==> src/rtl/ddr_pkg.sv <==
// Shared DDR4 command-sequencer types: host request ops, JEDEC command codes,
// the registered command/address pin bundle and the per-command pin encoder.
package ddr_pkg;

   // Host request operation stored in each FIFO entry
   typedef enum logic [1:0] {
      RD_R  = 2'd0,
      WR_R  = 2'd1,
      RDA_R = 2'd2,
      WRA_R = 2'd3
   } rw_req_t;

   // Command presented on the pins, also reported on cmd_issued
   typedef enum logic [3:0] {
      DES  = 4'd0,
      NOP  = 4'd1,
      ACT  = 4'd2,
      RD   = 4'd3,
      RDA  = 4'd4,
      WR   = 4'd5,
      WRA  = 4'd6,
      PRE  = 4'd7,
      PREA = 4'd8,
      REF  = 4'd9,
      MRS  = 4'd10,
      ZQCL = 4'd11
   } ddr_cmd_t;

   // Command/address pins shared by all ranks; chip selects live in the top
   // because their width follows the RANKS parameter.
   typedef struct packed {
      logic       act_n;
      logic       ras_n;
      logic       cas_n;
      logic       we_n;
      logic       a17;
      logic       a13;
      logic       a12;
      logic       a11;
      logic       a10;
      logic [1:0] bg;
      logic [1:0] ba;
      logic [9:0] a9_a0;
   } ddr_pins_t;

   // RAS_n/CAS_n/WE_n patterns, packed as {RAS, CAS, WE}
   localparam logic [2:0] RCW_DES  = 3'b111;
   localparam logic [2:0] RCW_RD   = 3'b101;
   localparam logic [2:0] RCW_WR   = 3'b100;
   localparam logic [2:0] RCW_PRE  = 3'b010;
   localparam logic [2:0] RCW_PREA = 3'b010;
   localparam logic [2:0] RCW_REF  = 3'b001;
   localparam logic [2:0] RCW_ZQCL = 3'b110;
   localparam logic [2:0] RCW_MRS  = 3'b000;

   // Idle bus: every pin high, which is also the base for every command so
   // that address pins a command does not use are driven to 1.
   localparam ddr_pins_t PINS_DES = '1;

   // Translate one command plus its operands into pin levels.
   function automatic ddr_pins_t encodePins(
      input ddr_cmd_t    cmd,
      input logic [1:0]  bg,
      input logic [1:0]  ba,
      input logic [17:0] row,
      input logic [9:0]  col,
      input logic [21:0] mrsData
   );
      ddr_pins_t pins;
      pins = PINS_DES;
      case (cmd)
         ACT: begin
            pins.act_n = 1'b0;
            {pins.a17, pins.ras_n, pins.cas_n, pins.we_n,
             pins.a13, pins.a12, pins.a11, pins.a10, pins.a9_a0} = row;
            pins.bg = bg;
            pins.ba = ba;
         end
         PRE: begin
            {pins.ras_n, pins.cas_n, pins.we_n} = RCW_PRE;
            pins.a10 = 1'b0;
            pins.bg  = bg;
            pins.ba  = ba;
         end
         RD, RDA, WR, WRA: begin
            {pins.ras_n, pins.cas_n, pins.we_n} =
               ((cmd == RD) || (cmd == RDA)) ? RCW_RD : RCW_WR;
            pins.a10   = (cmd == RDA) || (cmd == WRA);
            pins.a12   = 1'b1;
            pins.a9_a0 = col;
            pins.bg    = bg;
            pins.ba    = ba;
         end
         PREA: begin
            {pins.ras_n, pins.cas_n, pins.we_n} = RCW_PREA;
            pins.a10 = 1'b1;
         end
         REF: begin
            {pins.ras_n, pins.cas_n, pins.we_n} = RCW_REF;
         end
         ZQCL: begin
            {pins.ras_n, pins.cas_n, pins.we_n} = RCW_ZQCL;
            pins.a10 = 1'b1;
         end
         MRS: begin
            {pins.ras_n, pins.cas_n, pins.we_n} = RCW_MRS;
            {pins.bg, pins.ba} = mrsData[21:18];
            pins.a17 = mrsData[17];
            {pins.a13, pins.a12, pins.a11, pins.a10, pins.a9_a0} = mrsData[13:0];
         end
         default: begin
            pins = PINS_DES;
         end
      endcase
      return pins;
   endfunction

endpackage

==> src/rtl/ddr_req_fifo.sv <==
// Request FIFO: power-of-two depth, wrapping pointers, separate occupancy
// counter, combinational head read, synchronous active-high reset.
module ddr_req_fifo #(
   parameter int WIDTH = 8,
   parameter int DEPTH = 8
) (
   input  logic                       i_clock,
   input  logic                       i_reset,
   input  logic                       i_push,
   input  logic                       i_pop,
   input  logic [WIDTH-1:0]           i_data,
   output logic [WIDTH-1:0]           o_data,
   output logic                       o_full,
   output logic                       o_empty,
   output logic [$clog2(DEPTH+1)-1:0] o_count
);

   localparam int PTR_W = $clog2(DEPTH);
   localparam int CNT_W = $clog2(DEPTH+1);

   logic [WIDTH-1:0] r_mem [DEPTH];
   logic [PTR_W-1:0] r_wrPtr;
   logic [PTR_W-1:0] r_rdPtr;
   logic [CNT_W-1:0] r_count;
   logic             w_push;
   logic             w_pop;

   assign o_full  = (r_count == CNT_W'(DEPTH));
   assign o_empty = (r_count == '0);
   assign o_count = r_count;
   assign o_data  = r_mem[r_rdPtr];

   assign w_push = i_push && !o_full;
   assign w_pop  = i_pop && !o_empty;

   // Storage write; contents need no reset since the counter gates reads
   always_ff @(posedge i_clock) begin
      if (w_push) begin
         r_mem[r_wrPtr] <= i_data;
      end
   end

   // Pointers wrap naturally modulo DEPTH; occupancy tracked separately
   always_ff @(posedge i_clock) begin
      if (i_reset) begin
         r_wrPtr <= '0;
         r_rdPtr <= '0;
         r_count <= '0;
      end else begin
         if (w_push) begin
            r_wrPtr <= r_wrPtr + PTR_W'(1);
         end
         if (w_pop) begin
            r_rdPtr <= r_rdPtr + PTR_W'(1);
         end
         case ({w_push, w_pop})
            2'b10:   r_count <= r_count + CNT_W'(1);
            2'b01:   r_count <= r_count - CNT_W'(1);
            default: r_count <= r_count;
         endcase
      end
   end

endmodule

==> src/rtl/ddr_cmd_sequencer.sv <==
// DDR4 command sequencer: queues host requests, arbitrates the FSM command
// strobes, and drives registered command/address pins and chip selects.
module ddr_cmd_sequencer
   import ddr_pkg::*;
#(
   parameter int DEPTH  = 8,
   parameter int RANKS  = 1,
   parameter int ROW_W  = 18,
   parameter int COL_W  = 10,
   localparam int RANK_W = (RANKS > 1) ? $clog2(RANKS) : 1,
   localparam int CNT_W  = $clog2(DEPTH+1)
) (
   input  logic              CK_t,
   input  logic              reset,
   input  logic              req_valid,
   output logic              req_ready,
   input  logic [1:0]        req_op,
   input  logic [RANK_W-1:0] req_rank,
   input  logic [1:0]        req_bg,
   input  logic [1:0]        req_ba,
   input  logic [ROW_W-1:0]  req_row,
   input  logic [COL_W-1:0]  req_col,
   input  logic              act_rdy,
   input  logic              cas_rdy,
   input  logic              pre_rdy,
   input  logic              prea_rdy,
   input  logic              ref_rdy,
   input  logic              mrs_rdy,
   input  logic              zqcl_rdy,
   input  logic              des_rdy,
   input  logic [21:0]       mrs_data,
   output logic [RANKS-1:0]  cs_n,
   output logic              act_n,
   output logic              RAS_n_A16,
   output logic              CAS_n_A15,
   output logic              WE_n_A14,
   output logic              A17,
   output logic              A13,
   output logic              A12_BC_n,
   output logic              A11,
   output logic              A10_AP,
   output logic [1:0]        bg_addr,
   output logic [1:0]        ba_addr,
   output logic [9:0]        A9_A0,
   output logic [3:0]        cmd_issued,
   output logic [CNT_W-1:0]  q_count,
   output logic              cmd_err
);

   localparam int ENTRY_W = 2 + RANK_W + 4 + ROW_W + COL_W;

   logic [ENTRY_W-1:0] w_pushData;
   logic [ENTRY_W-1:0] w_head;
   logic               w_full;
   logic               w_empty;
   logic               w_push;
   logic               w_pop;

   logic [1:0]         w_headOp;
   logic [RANK_W-1:0]  w_headRank;
   logic [1:0]         w_headBg;
   logic [1:0]         w_headBa;
   logic [ROW_W-1:0]   w_headRow;
   logic [COL_W-1:0]   w_headCol;
   logic [17:0]        w_row18;
   logic [9:0]         w_col10;

   logic [7:0]         w_strobes;
   logic               w_multi;
   logic               w_underflow;
   logic               w_rankCmd;
   logic               w_bcastCmd;
   ddr_cmd_t           w_cmd;
   ddr_pins_t          w_pins;
   logic [RANKS-1:0]   w_csN;

   ddr_pins_t          r_pins;
   logic [RANKS-1:0]   r_csN;
   ddr_cmd_t           r_cmd;
   logic               r_err;

   assign w_push     = req_valid && !w_full;
   assign req_ready  = !w_full;
   assign w_pushData = {req_op, req_rank, req_bg, req_ba, req_row, req_col};
   assign {w_headOp, w_headRank, w_headBg, w_headBa, w_headRow, w_headCol} = w_head;

   ddr_req_fifo #(
      .WIDTH (ENTRY_W),
      .DEPTH (DEPTH)
   ) u_reqFifo (
      .i_clock (CK_t),
      .i_reset (reset),
      .i_push  (w_push),
      .i_pop   (w_pop),
      .i_data  (w_pushData),
      .o_data  (w_head),
      .o_full  (w_full),
      .o_empty (w_empty),
      .o_count (q_count)
   );

   // Zero-extend the queued row/column onto the full A17..A0 / A9..A0 pins
   always_comb begin
      w_row18 = '0;
      w_col10 = '0;
      w_row18[ROW_W-1:0] = w_headRow;
      w_col10[COL_W-1:0] = w_headCol;
   end

   assign w_strobes = {des_rdy, ref_rdy, prea_rdy, pre_rdy,
                       mrs_rdy, zqcl_rdy, act_rdy, cas_rdy};
   assign w_multi   = ($countones(w_strobes) > 1);

   // Fixed-priority arbitration; queue-based commands fall back to DES when empty
   always_comb begin
      w_cmd       = DES;
      w_pop       = 1'b0;
      w_underflow = 1'b0;
      w_rankCmd   = 1'b0;
      w_bcastCmd  = 1'b0;
      if (des_rdy) begin
         w_cmd = DES;
      end else if (ref_rdy) begin
         w_cmd      = REF;
         w_bcastCmd = 1'b1;
      end else if (prea_rdy) begin
         w_cmd      = PREA;
         w_bcastCmd = 1'b1;
      end else if (pre_rdy) begin
         if (w_empty) begin
            w_underflow = 1'b1;
         end else begin
            w_cmd     = PRE;
            w_rankCmd = 1'b1;
         end
      end else if (mrs_rdy) begin
         w_cmd      = MRS;
         w_bcastCmd = 1'b1;
      end else if (zqcl_rdy) begin
         w_cmd      = ZQCL;
         w_bcastCmd = 1'b1;
      end else if (act_rdy) begin
         if (w_empty) begin
            w_underflow = 1'b1;
         end else begin
            w_cmd     = ACT;
            w_rankCmd = 1'b1;
         end
      end else if (cas_rdy) begin
         if (w_empty) begin
            w_underflow = 1'b1;
         end else begin
            w_rankCmd = 1'b1;
            w_pop     = 1'b1;
            case (rw_req_t'(w_headOp))
               RD_R:    w_cmd = RD;
               WR_R:    w_cmd = WR;
               RDA_R:   w_cmd = RDA;
               WRA_R:   w_cmd = WRA;
               default: w_cmd = RD;
            endcase
         end
      end
   end

   // Chip selects: broadcast commands hit every rank, queue commands only the head's rank
   always_comb begin
      w_csN = '1;
      for (int r = 0; r < RANKS; r++) begin
         if (w_bcastCmd || (w_rankCmd && (w_headRank == RANK_W'(r)))) begin
            w_csN[r] = 1'b0;
         end
      end
   end

   assign w_pins = encodePins(w_cmd, w_headBg, w_headBa, w_row18, w_col10, mrs_data);

   // Register every pin, the command code and the error pulse for one-cycle latency
   always_ff @(posedge CK_t) begin
      if (reset) begin
         r_pins <= PINS_DES;
         r_csN  <= '1;
         r_cmd  <= DES;
         r_err  <= 1'b0;
      end else begin
         r_pins <= w_pins;
         r_csN  <= w_csN;
         r_cmd  <= w_cmd;
         r_err  <= w_multi || w_underflow;
      end
   end

   assign cs_n       = r_csN;
   assign act_n      = r_pins.act_n;
   assign RAS_n_A16  = r_pins.ras_n;
   assign CAS_n_A15  = r_pins.cas_n;
   assign WE_n_A14   = r_pins.we_n;
   assign A17        = r_pins.a17;
   assign A13        = r_pins.a13;
   assign A12_BC_n   = r_pins.a12;
   assign A11        = r_pins.a11;
   assign A10_AP     = r_pins.a10;
   assign bg_addr    = r_pins.bg;
   assign ba_addr    = r_pins.ba;
   assign A9_A0      = r_pins.a9_a0;
   assign cmd_issued = r_cmd;
   assign cmd_err    = r_err;

endmodule

==> config.mk <==
export PLATFORM = ihp-sg13g2
export DESIGN_NAME = ddr_cmd_sequencer
export DESIGN_NICKNAME = d
export VERILOG_FILES = /design/src/rtl/ddr_pkg.sv /design/src/rtl/ddr_req_fifo.sv /design/src/rtl/ddr_cmd_sequencer.sv
export SDC_FILE = /design/constraint.sdc
export NUM_CORES = 1
export LEC_CHECK = 0
export ABC_AREA = 1
export BUFFER_PORTS_ARGS = -buffer_cell sg13g2_buf_2
export CORE_UTILIZATION = 40
export CTS_BUF_LIST = sg13g2_buf_16
export CTS_CLUSTER_SIZE = 7
export DETAILED_ROUTE_END_ITERATION = 10
export GPL_ROUTABILITY_DRIVEN = 1
export PLACE_DENSITY = 0.59
export SLEW_MARGIN = 5
export SYNTH_ARGS = -nofsm -noshare
export SYNTH_HDL_FRONTEND = slang
export SYNTH_SLANG_ARGS = --single-unit
==> constraint.sdc <==
create_clock -name CK_t -period 5.3 [get_ports CK_t]
set_clock_uncertainty 0.1 [all_clocks]
set_input_delay 0.53 -clock CK_t [delete_from_list [all_inputs] [get_ports CK_t]]
set_output_delay 0.53 -clock CK_t [all_outputs]
set_load 0.01 [all_outputs]
==> results of run 1 <==
## cells by family (layout without fill, tap and decap cells)
family,Yosys count,count (layout)
AOI/OAI and AO/OA,592,592
xor gates and xnor gates,2,2
buffers and inverters,302,490
DFF,322,322
other,1,322
and+or+nand+nor,561,561
## power by group
group	internal [mW]	total (mW)	switching, mW
clock network	1.56	2.32	0.755
logic	0.237	0.616	0.380
registers	3.84	3.96	0.116
total	5.64	6.89	1.25
## worst register-to-register path, stage by stage, from the launching register on
cell      delay [ns]
dfrbpq_1        0.30
buf_1           0.26
nand2_1         0.10
nand3_1         0.07
nand3_1         0.10
nand2_1         0.05
nand2_1         0.07
nand2_1         0.06
nand2_2         0.05
nand2_2         0.03
nand2_2         0.05
nand2_2         0.05
and2_1          0.15
nand2_2         0.08
nor2_2          0.20
o21ai_1         0.22
o21ai_1         0.37
buf_1           0.32
nand2_2         0.08
## cell type report
class	count	area, um^2
inverters	168	947
flip-flops and latches	322	15800
tie cells	322	2340
clock buffers	57	2590
fillers	4058	35000
multi-input cells	1155	9900
repair buffers	265	2100
## metrics by stage
step / std cells / setup WS (ns)
after floorplan: 2101 / 3.38
after global placement: 2232 / 2.40
after detailed placement: 2232 / 2.35
after CTS: 2289 / 2.39
after global routing: 2289 / 2.14
final: 2289 / 2.47
## flip-flops by register name, indices dropped and copies added, names as in the netlist, 2 cells and up, named ones only
register	flops
u_reqFifo.r_mem	280
A9_A0	10
cmd_issued	4
u_reqFifo.o_count	4
u_reqFifo.r_rdPtr	3
u_reqFifo.r_wrPtr	3
ba_addr	2
bg_addr	2
## Yosys cell counts (all sizes together)
master	count
tiehi	1
buf	134
nor3	14
nor2b	5
a22oi	22
a221oi	11
and2	2
nand3	67
nand4	3
nor2	127
dfrbpq	322
xnor2	2
nand2	335
nand3b	1
inv	168
a21o	5
a21oi	269
o21ai	285
nand2b	7
## routing by layer
layer,part of all wire [%],vias up,global-route usage [%]
Metal5,0,-,0
Metal4,1.9,0,0
Metal3,45,188,13.5
Metal2,53,5747,19.6
Metal1,-,6829,-
## path summary, 6_finish.rpt
| path | end | slack (ns) |
|---|---|---|
| max | A9_A0[2] | 2.47 |
| min | register | 0.19 |
| max reg2reg | A9_A0[2] | 2.47 |
| min reg2reg | register | 0.19 |
==> results.ini, run 1 <==
[global_routing]
grt_pass1_vias=13300
antenna_found_initial=0
grt_pass1_wl_mm=86.8
track_usage_pct=8.14
grt_max_degree=9
grt_remaining_overflow=0

[drt]
wl_metal4_mm=1.05
antenna_left=0
vias=12800
via_per_inst=5.58
drtIter0Drc=547
wl_metal2_mm=29.3
wl_per_cell_um=24.1
drcViolationCount=0
drt_pass1_iterations=5
dr_wl_metal3_mm=24.9
routed_wl_mm=55.2

[placed_design]
gp_congestion=0.457
dp_hpwl_mm=42.3
placed_area_um2=31100
port_buffers=98

[min_path]
hold_depth=1
hp-class=register to register
hp-start=u_reqFifo.r_rdPtr[2]

[setup_path]
path_cells=buf_1 > nand2_1 > nand3_1 > nand3_1 > nand2_1 > nand2_1 > nand2_1 > nand2_2 > nand2_2 > nand2_2 > nand2_2 > and2_1 > nand2_2 > nor2_2 > o21ai_1 > o21ai_1 > buf_1 > nand2_2
worstSetupEndpointType=register
critPathBufInv=2
path_depth=18
cp.arrival_ns=2.88
crit_required_ns=5.34
ff2ff_path_depth=18
crit_family=simple AND/OR/NAND/NOR gates
crit_slowest_cell=o21ai_1
critPathKind=register to register
startpoint_type=register
cpMostUsedCell=nand2_2
path_max_fanout=7
cpPeakStageDelay_ns=0.37

[layout]
drive_gt1_share_pct=8.52
nNetsFinal=2357
antennaDiodeCount=0
syn_to_final_growth_pct=21.1
final_cell_mix=dfrbpq_1, tiehi, nand2_1
finish.utilization_pct=49.0
design_area_um2=33600

[yosys]
synth.top_cell.area_share_pct=56.8
avgSynthCellArea_um2=15.6
yosys_warnings=1
yosys.area_share.simple_pct=15.7
synth_comb_area_leader=compound AO/OA/AOI/OAI gates
synth_xor_xnor_area_share_pct=0.104
ys_top_cells_by_area=dfrbpq_1, o21ai_1, a21oi_1
syn_area_um2=27800
synth-compound-area-share_pct=19.8
ys_types=29
ys_ff_latch=322
muxShareOfSynthArea_pct=0
netlist_instances=1780
synth_largest_area_cell=dfrbpq_1
yosysSeqAreaShare_pct=56.8

[sta]
fin_tns_setup_ns=0
period_share_pct=53.5
worst_pin_slew_ns=0.789
rsz0062_at_grt=no
drv_slew=0
clock.fmax_mhz=353
finalCriticalPeriod_ns=2.83
setup_viol=0
relSlewSlack_pct=68.5
hold_viol_final=0
drv_fanout=0
hold_ws_ns=0.187

[outcome]
outcome=finished clean

[die]
n_tap_cell=0
initial_utilization_pct=40.5
dieArea_um2=89100
die_w_um=299
rows=69
core_um2=68600
io_pins=102
dieHeight_um=299

[clock_network]
cts-root-buf=buf_16
postCtsSetupRepairBufs=0
cts_sinks=322
cts_inserted_buffers=55
htreeDepth=3
clock_path_buffers=3
clk_latency_ns=0.27
cts_tree=done
clk_pin_slew_ns=0.02
cts_hold_buf=0
ctsResizeCount=0

[power_and_ir_drop]
p_leak_nw=2350
power_mw=6.89
power.density_nw_per_um2=205
irDropWorstVdd_mv=9.69

[flow_run]
drv_cap=0

Power figures use the tool's default switching activity.
==> run 2, diff against run 1 <==
PLACE_DENSITY = 0.61   (was 0.59)
clock period = 2.3 ns   (was 5.3 ns; I/O delays follow)
==> results.ini, run 2 (synthesis results as in run 1) <==
[outcome]
outcome=finished clean

[setup_path]
startpoint_type=register
cpMostUsedCell=buf_1
rrSetupSlack_ns=0.16
ff2ff_path_depth=11
crit_slowest_cell=dfrbpq_1
path_depth=11
crit_family=buffers and inverters
path_cells=buf_1 > buf_2 > buf_1 > buf_1 > buf_1 > buf_1 > o21ai_1 > nand3_1 > nand2_1 > a221oi_1 > nand2_2
r2r-end=A9_A0[2]
critPathKind=register to register
critPathBufInv=6
cpPeakStageDelay_ns=0.30
cp.arrival_ns=2.19
path_max_fanout=8
worstSetupEndpointType=register
crit_required_ns=2.35

[drt]
wl_per_cell_um=24.6
topRoutingLayerUsed=Metal5
via_per_inst=5.54
wl_metal4_mm=1.18
drtIter0Drc=610
wl_metal2_mm=30.3
drt_pass1_iterations=4
routed_wl_mm=57.4
vias=12900
antenna_left=0
drcViolationCount=0
dr_wl_metal3_mm=25.9

[min_path]
hp-class=input pin to register
hp-start=req_col[4]
hold_end=u_reqFifo.r_mem[2][4]
hold_depth=3

[layout]
syn_to_final_growth_pct=23.3
final_cell_mix=tiehi, dfrbpq_1, nand2_1
antennaDiodeCount=0
top_register=u_reqFifo.r_mem
nNetsFinal=2405
design_area_um2=34300
fillerInstances=4018
largest_reg_flops=280
finalNonFillerCells=2337
mostFrequentLayoutCell=tiehi
drive_gt1_share_pct=9.54

[die]
initial_utilization_pct=40.5
n_tap_cell=0
dieHeight_um=299
dieArea_um2=89100
rows=69
die_w_um=299
core_um2=68600
io_pins=102

[global_routing]
track_usage_pct=8.43
grt_max_degree=9
grt_remaining_overflow=0
grt_pass1_wl_mm=89.4
grt_pass1_vias=13400
antenna_found_initial=0

[sta]
drv_fanout=0
clock.fmax_mhz=467
fin_tns_setup_ns=0
drv_slew=0
period_share_pct=93.1
rsz0062_at_grt=no
finalCriticalPeriod_ns=2.14
relSlewSlack_pct=84.8
worst_pin_slew_ns=0.380
setup_viol=0
hold_viol_final=0

[clock_network]
cts_sinks=322
clk_latency_ns=0.28
clock_path_buffers=3
cts-root-buf=buf_16
cts_inserted_buffers=55
htreeDepth=3
cts_tree=done
clk_pin_slew_ns=0.02

[placed_design]
placed_area_um2=31500
gp_congestion=0.458
dp_hpwl_mm=44.0
port_buffers=98
numPlacedInstances=2270

[power_and_ir_drop]
p_leak_nw=2320
power.density_nw_per_um2=466
power_mw=16.0
irDropWorstVdd_mv=8.64

[flow_run]
drv_cap=0

run 2: cell count changes in the layout (fill, tap and decap cells not counted):
cell | previous run | this run
dlygate4sd3_1 | 0 | 10
buf_8 | 0 | 8
dfrbpq_2 | 0 | 1
buf_2 | 98 | 115
buf_1 | 167 | 178
dfrbpq_1 | 322 | 321
buf_4 | 0 | 2
run 2: worst reg2reg max path, stage delays in order, from the launching register on:
cell and delay [ns]:
dfrbpq_1 0.30, buf_1 0.14, buf_2 0.15, buf_1 0.18, buf_1 0.20, buf_1 0.20, buf_1 0.19, o21ai_1 0.10
nand3_1 0.06, nand2_1 0.14, a221oi_1 0.20, nand2_2 0.06
run 2: final cells by class:
class	count	area (um^2)	share of cell area, %
Inverter	168	947	2.76
Tie cell	322	2340	6.82
Sequential cell	322	15800	46.1
Clock buffer	57	2590	7.55
Multi-Input combinational cell	1155	9900	28.9
Timing Repair Buffer	313	2720	7.93
run 2: power by group:
group          internal, mW  switching (mW)  total, mW
combinational         0.575           0.926       1.50
sequential             8.86           0.273       9.13
clock                  3.60            1.74       5.34
total                  13.0            2.94       16.0
run 2: metrics by stage:
step,utilization [%],setup slack (ns),hold slack (ns)
2_1_floorplan,-,0.477,0.157
6_report,49.9,0.159,0.0462
4_1_cts,49.9,0.0927,0.00100
3_5_place_dp,45.9,0.101,0.182
5_1_grt,49.9,0.00601,0.000296
3_3_place_gp,45.9,0.139,0.179
run 2: repair_timing:
action | CTS | global route
setup buffers | 0 | 0
hold endpoints to repair | 12 | 1
hold buffers | 9 | 1
endpoints found under the setup margin | 0 | 17
gates resized for setup | 0 | 3
run 2: worst max-delay path by stage:
stage              from       end  slack (ns)
5_1_grt        register  A12_BC_n       0.006
3_5_place_dp   register  A9_A0[2]        0.10
6_report       register  A9_A0[2]        0.16
3_3_place_gp   register  A9_A0[2]        0.14
4_1_cts        register  A9_A0[2]        0.09
2_1_floorplan  register  A9_A0[0]        0.48
run 2: routing by layer:
layer | global-route usage, % | vias up
Metal2 | 20.3 | 5818
Metal4 | 0 | 2
Metal1 | - | 6941
Metal5 | 0 | -
Metal3 | 14.0 | 188
==> run 3, diff against run 2 <==
==> constraint.sdc (replaced) <==
create_clock -name CK_t -period 2.3 [get_ports CK_t]
set_clock_uncertainty 0.1 [all_clocks]
set_input_delay 0.46 -clock CK_t [delete_from_list [all_inputs] [get_ports CK_t]]
set_output_delay 0.46 -clock CK_t [all_outputs]
set_load 0.01 [all_outputs]
==> results.ini, run 3 (synthesis results as in run 1) <==
[die]
n_tap_cell=0
io_pins=102
core_um2=68600
rows=69
dieHeight_um=299
initial_utilization_pct=40.5
die_w_um=299
dieArea_um2=89100

[layout]
largest_reg_flops=280
mostFrequentLayoutCell=tiehi
drive_gt1_share_pct=9.50
syn_to_final_growth_pct=22.6
top_register=u_reqFifo.r_mem
final_cell_mix=tiehi, dfrbpq_1, nand2_1
antennaDiodeCount=0
fillerInstances=3993
nNetsFinal=2394

[power_and_ir_drop]
power_mw=15.9
p_leak_nw=2340
irDropWorstVdd_mv=22.5
power.density_nw_per_um2=468

[sta]
fin_tns_setup_ns=0
finalCriticalPeriod_ns=2.11
clock.fmax_mhz=473
rsz0062_at_grt=no
drv_slew=0
setup_viol=0
period_share_pct=91.9
relSlewSlack_pct=87.7
worst_pin_slew_ns=0.308
hold_viol_final=0
drv_fanout=0

[clock_network]
htreeDepth=3
clock_path_buffers=3
clk_latency_ns=0.27
cts_sinks=322
clk_pin_slew_ns=0.02
cts_hold_buf=0
cts_tree=done
cts_inserted_buffers=55
cts-root-buf=buf_16

[setup_path]
crit_required_ns=2.35
crit_slowest_cell=dfrbpq_1
critPathKind=register to register
worstSetupEndpointType=register
cpPeakStageDelay_ns=0.21
path_max_fanout=8
cp.arrival_ns=2.16
cpMostUsedCell=nand2_2
startpoint_type=register
path_cells=buf_2 > inv_8 > nand2_1 > nand3_1 > nand2_1 > nand2_2 > nand2_2 > nand2_2 > nand2_1 > nand2_2 > nand2_2 > nand2_2 > nand2_2 > and2_1 > nand2_2 > nor2_2 > buf_2 > buf_1 > a221oi_1 > nand2_2

[flow_run]
drv_cap=0

[drt]
wl_metal2_mm=30.0
vias=12900
routed_wl_mm=56.1
drt_pass1_iterations=4
antenna_left=0
dr_wl_metal3_mm=25.1
drcViolationCount=0
wl_metal4_mm=1.03
drtIter0Drc=624
wl_per_cell_um=24.1
via_per_inst=5.55

[min_path]
hp-class=register to register

[global_routing]
grt_remaining_overflow=0
grt_pass1_wl_mm=87.4
track_usage_pct=8.20
grt_max_degree=9
antenna_found_initial=0
grt_pass1_vias=13200

[placed_design]
gp_congestion=0.456
port_buffers=98
dp_hpwl_mm=43.0

[outcome]
outcome=finished clean

-- run 3: layout make-up --
class | instances | area (um^2) | share of cell area, %
Sequential cell | 322 | 15800 | 46.3
Multi-Input combinational cell | 1155 | 9900 | 29.1
Clock buffer | 57 | 2590 | 7.59
Timing Repair Buffer | 302 | 2510 | 7.36
Tie cell | 322 | 2340 | 6.86
Inverter | 168 | 947 | 2.78
-- run 3: final timing paths --
path	endpoint	slack, ns	depth (start not counted)	start
hold / removal	register	0.19	1	u_reqFifo.r_rdPtr[2]
hold reg to reg	register	0.19	1	u_reqFifo.r_rdPtr[2]
setup / recovery	A9_A0[4]	0.19	20	register
setup reg to reg	A9_A0[4]	0.19	20	register
-- run 3: worst max-delay path, delay by kind of cell, from the launching register on --
| kind | cells | cell delay [ns] |
|---|---|---|
| AOI/OAI and AO/OA | 1 | 0.12 |
| buffers and inverters | 4 | 0.54 |
| and+or+nand+nor | 15 | 1.01 |
| DFF | 1 | 0.21 |
-- run 3: report_power, final --
group / switching (mW) / internal (mW)
combinational: 0.907 / 0.562
clock: 1.74 / 3.60
sequential: 0.274 / 8.86
-- run 3: through the flow --
stage,area (um^2),utilization (%),hold slack [ns],std cells,setup WS [ns]
final,34000,49.6,0.186,2326,0.187
after floorplan,30100,-,0.157,2101,0.451
after CTS,34000,49.6,0.190,2323,0.0306
after global routing,34000,49.6,0.197,2326,0.0000833
after detailed placement,31400,45.8,0.182,2266,0.0434
after global placement,31400,45.8,0.172,2266,0.115
-- run 3: what timing repair did --
| action | 4_1_cts | 5_1_grt |
|---|---|---|
| resized for setup | 0 | 5 |
| setup buffers | 0 | 3 |
| setup endpoints to repair | 0 | 21 |
-- run 3: metal layers --
metal | share of wire [%] | track usage [%] | up-vias
Metal1 | - | - | 6921
Metal2 | 53 | 19.9 | 5783
Metal3 | 45 | 13.5 | 196
Metal5 | 0.011 | 0 | -
Metal4 | 1.8 | 0 | 2
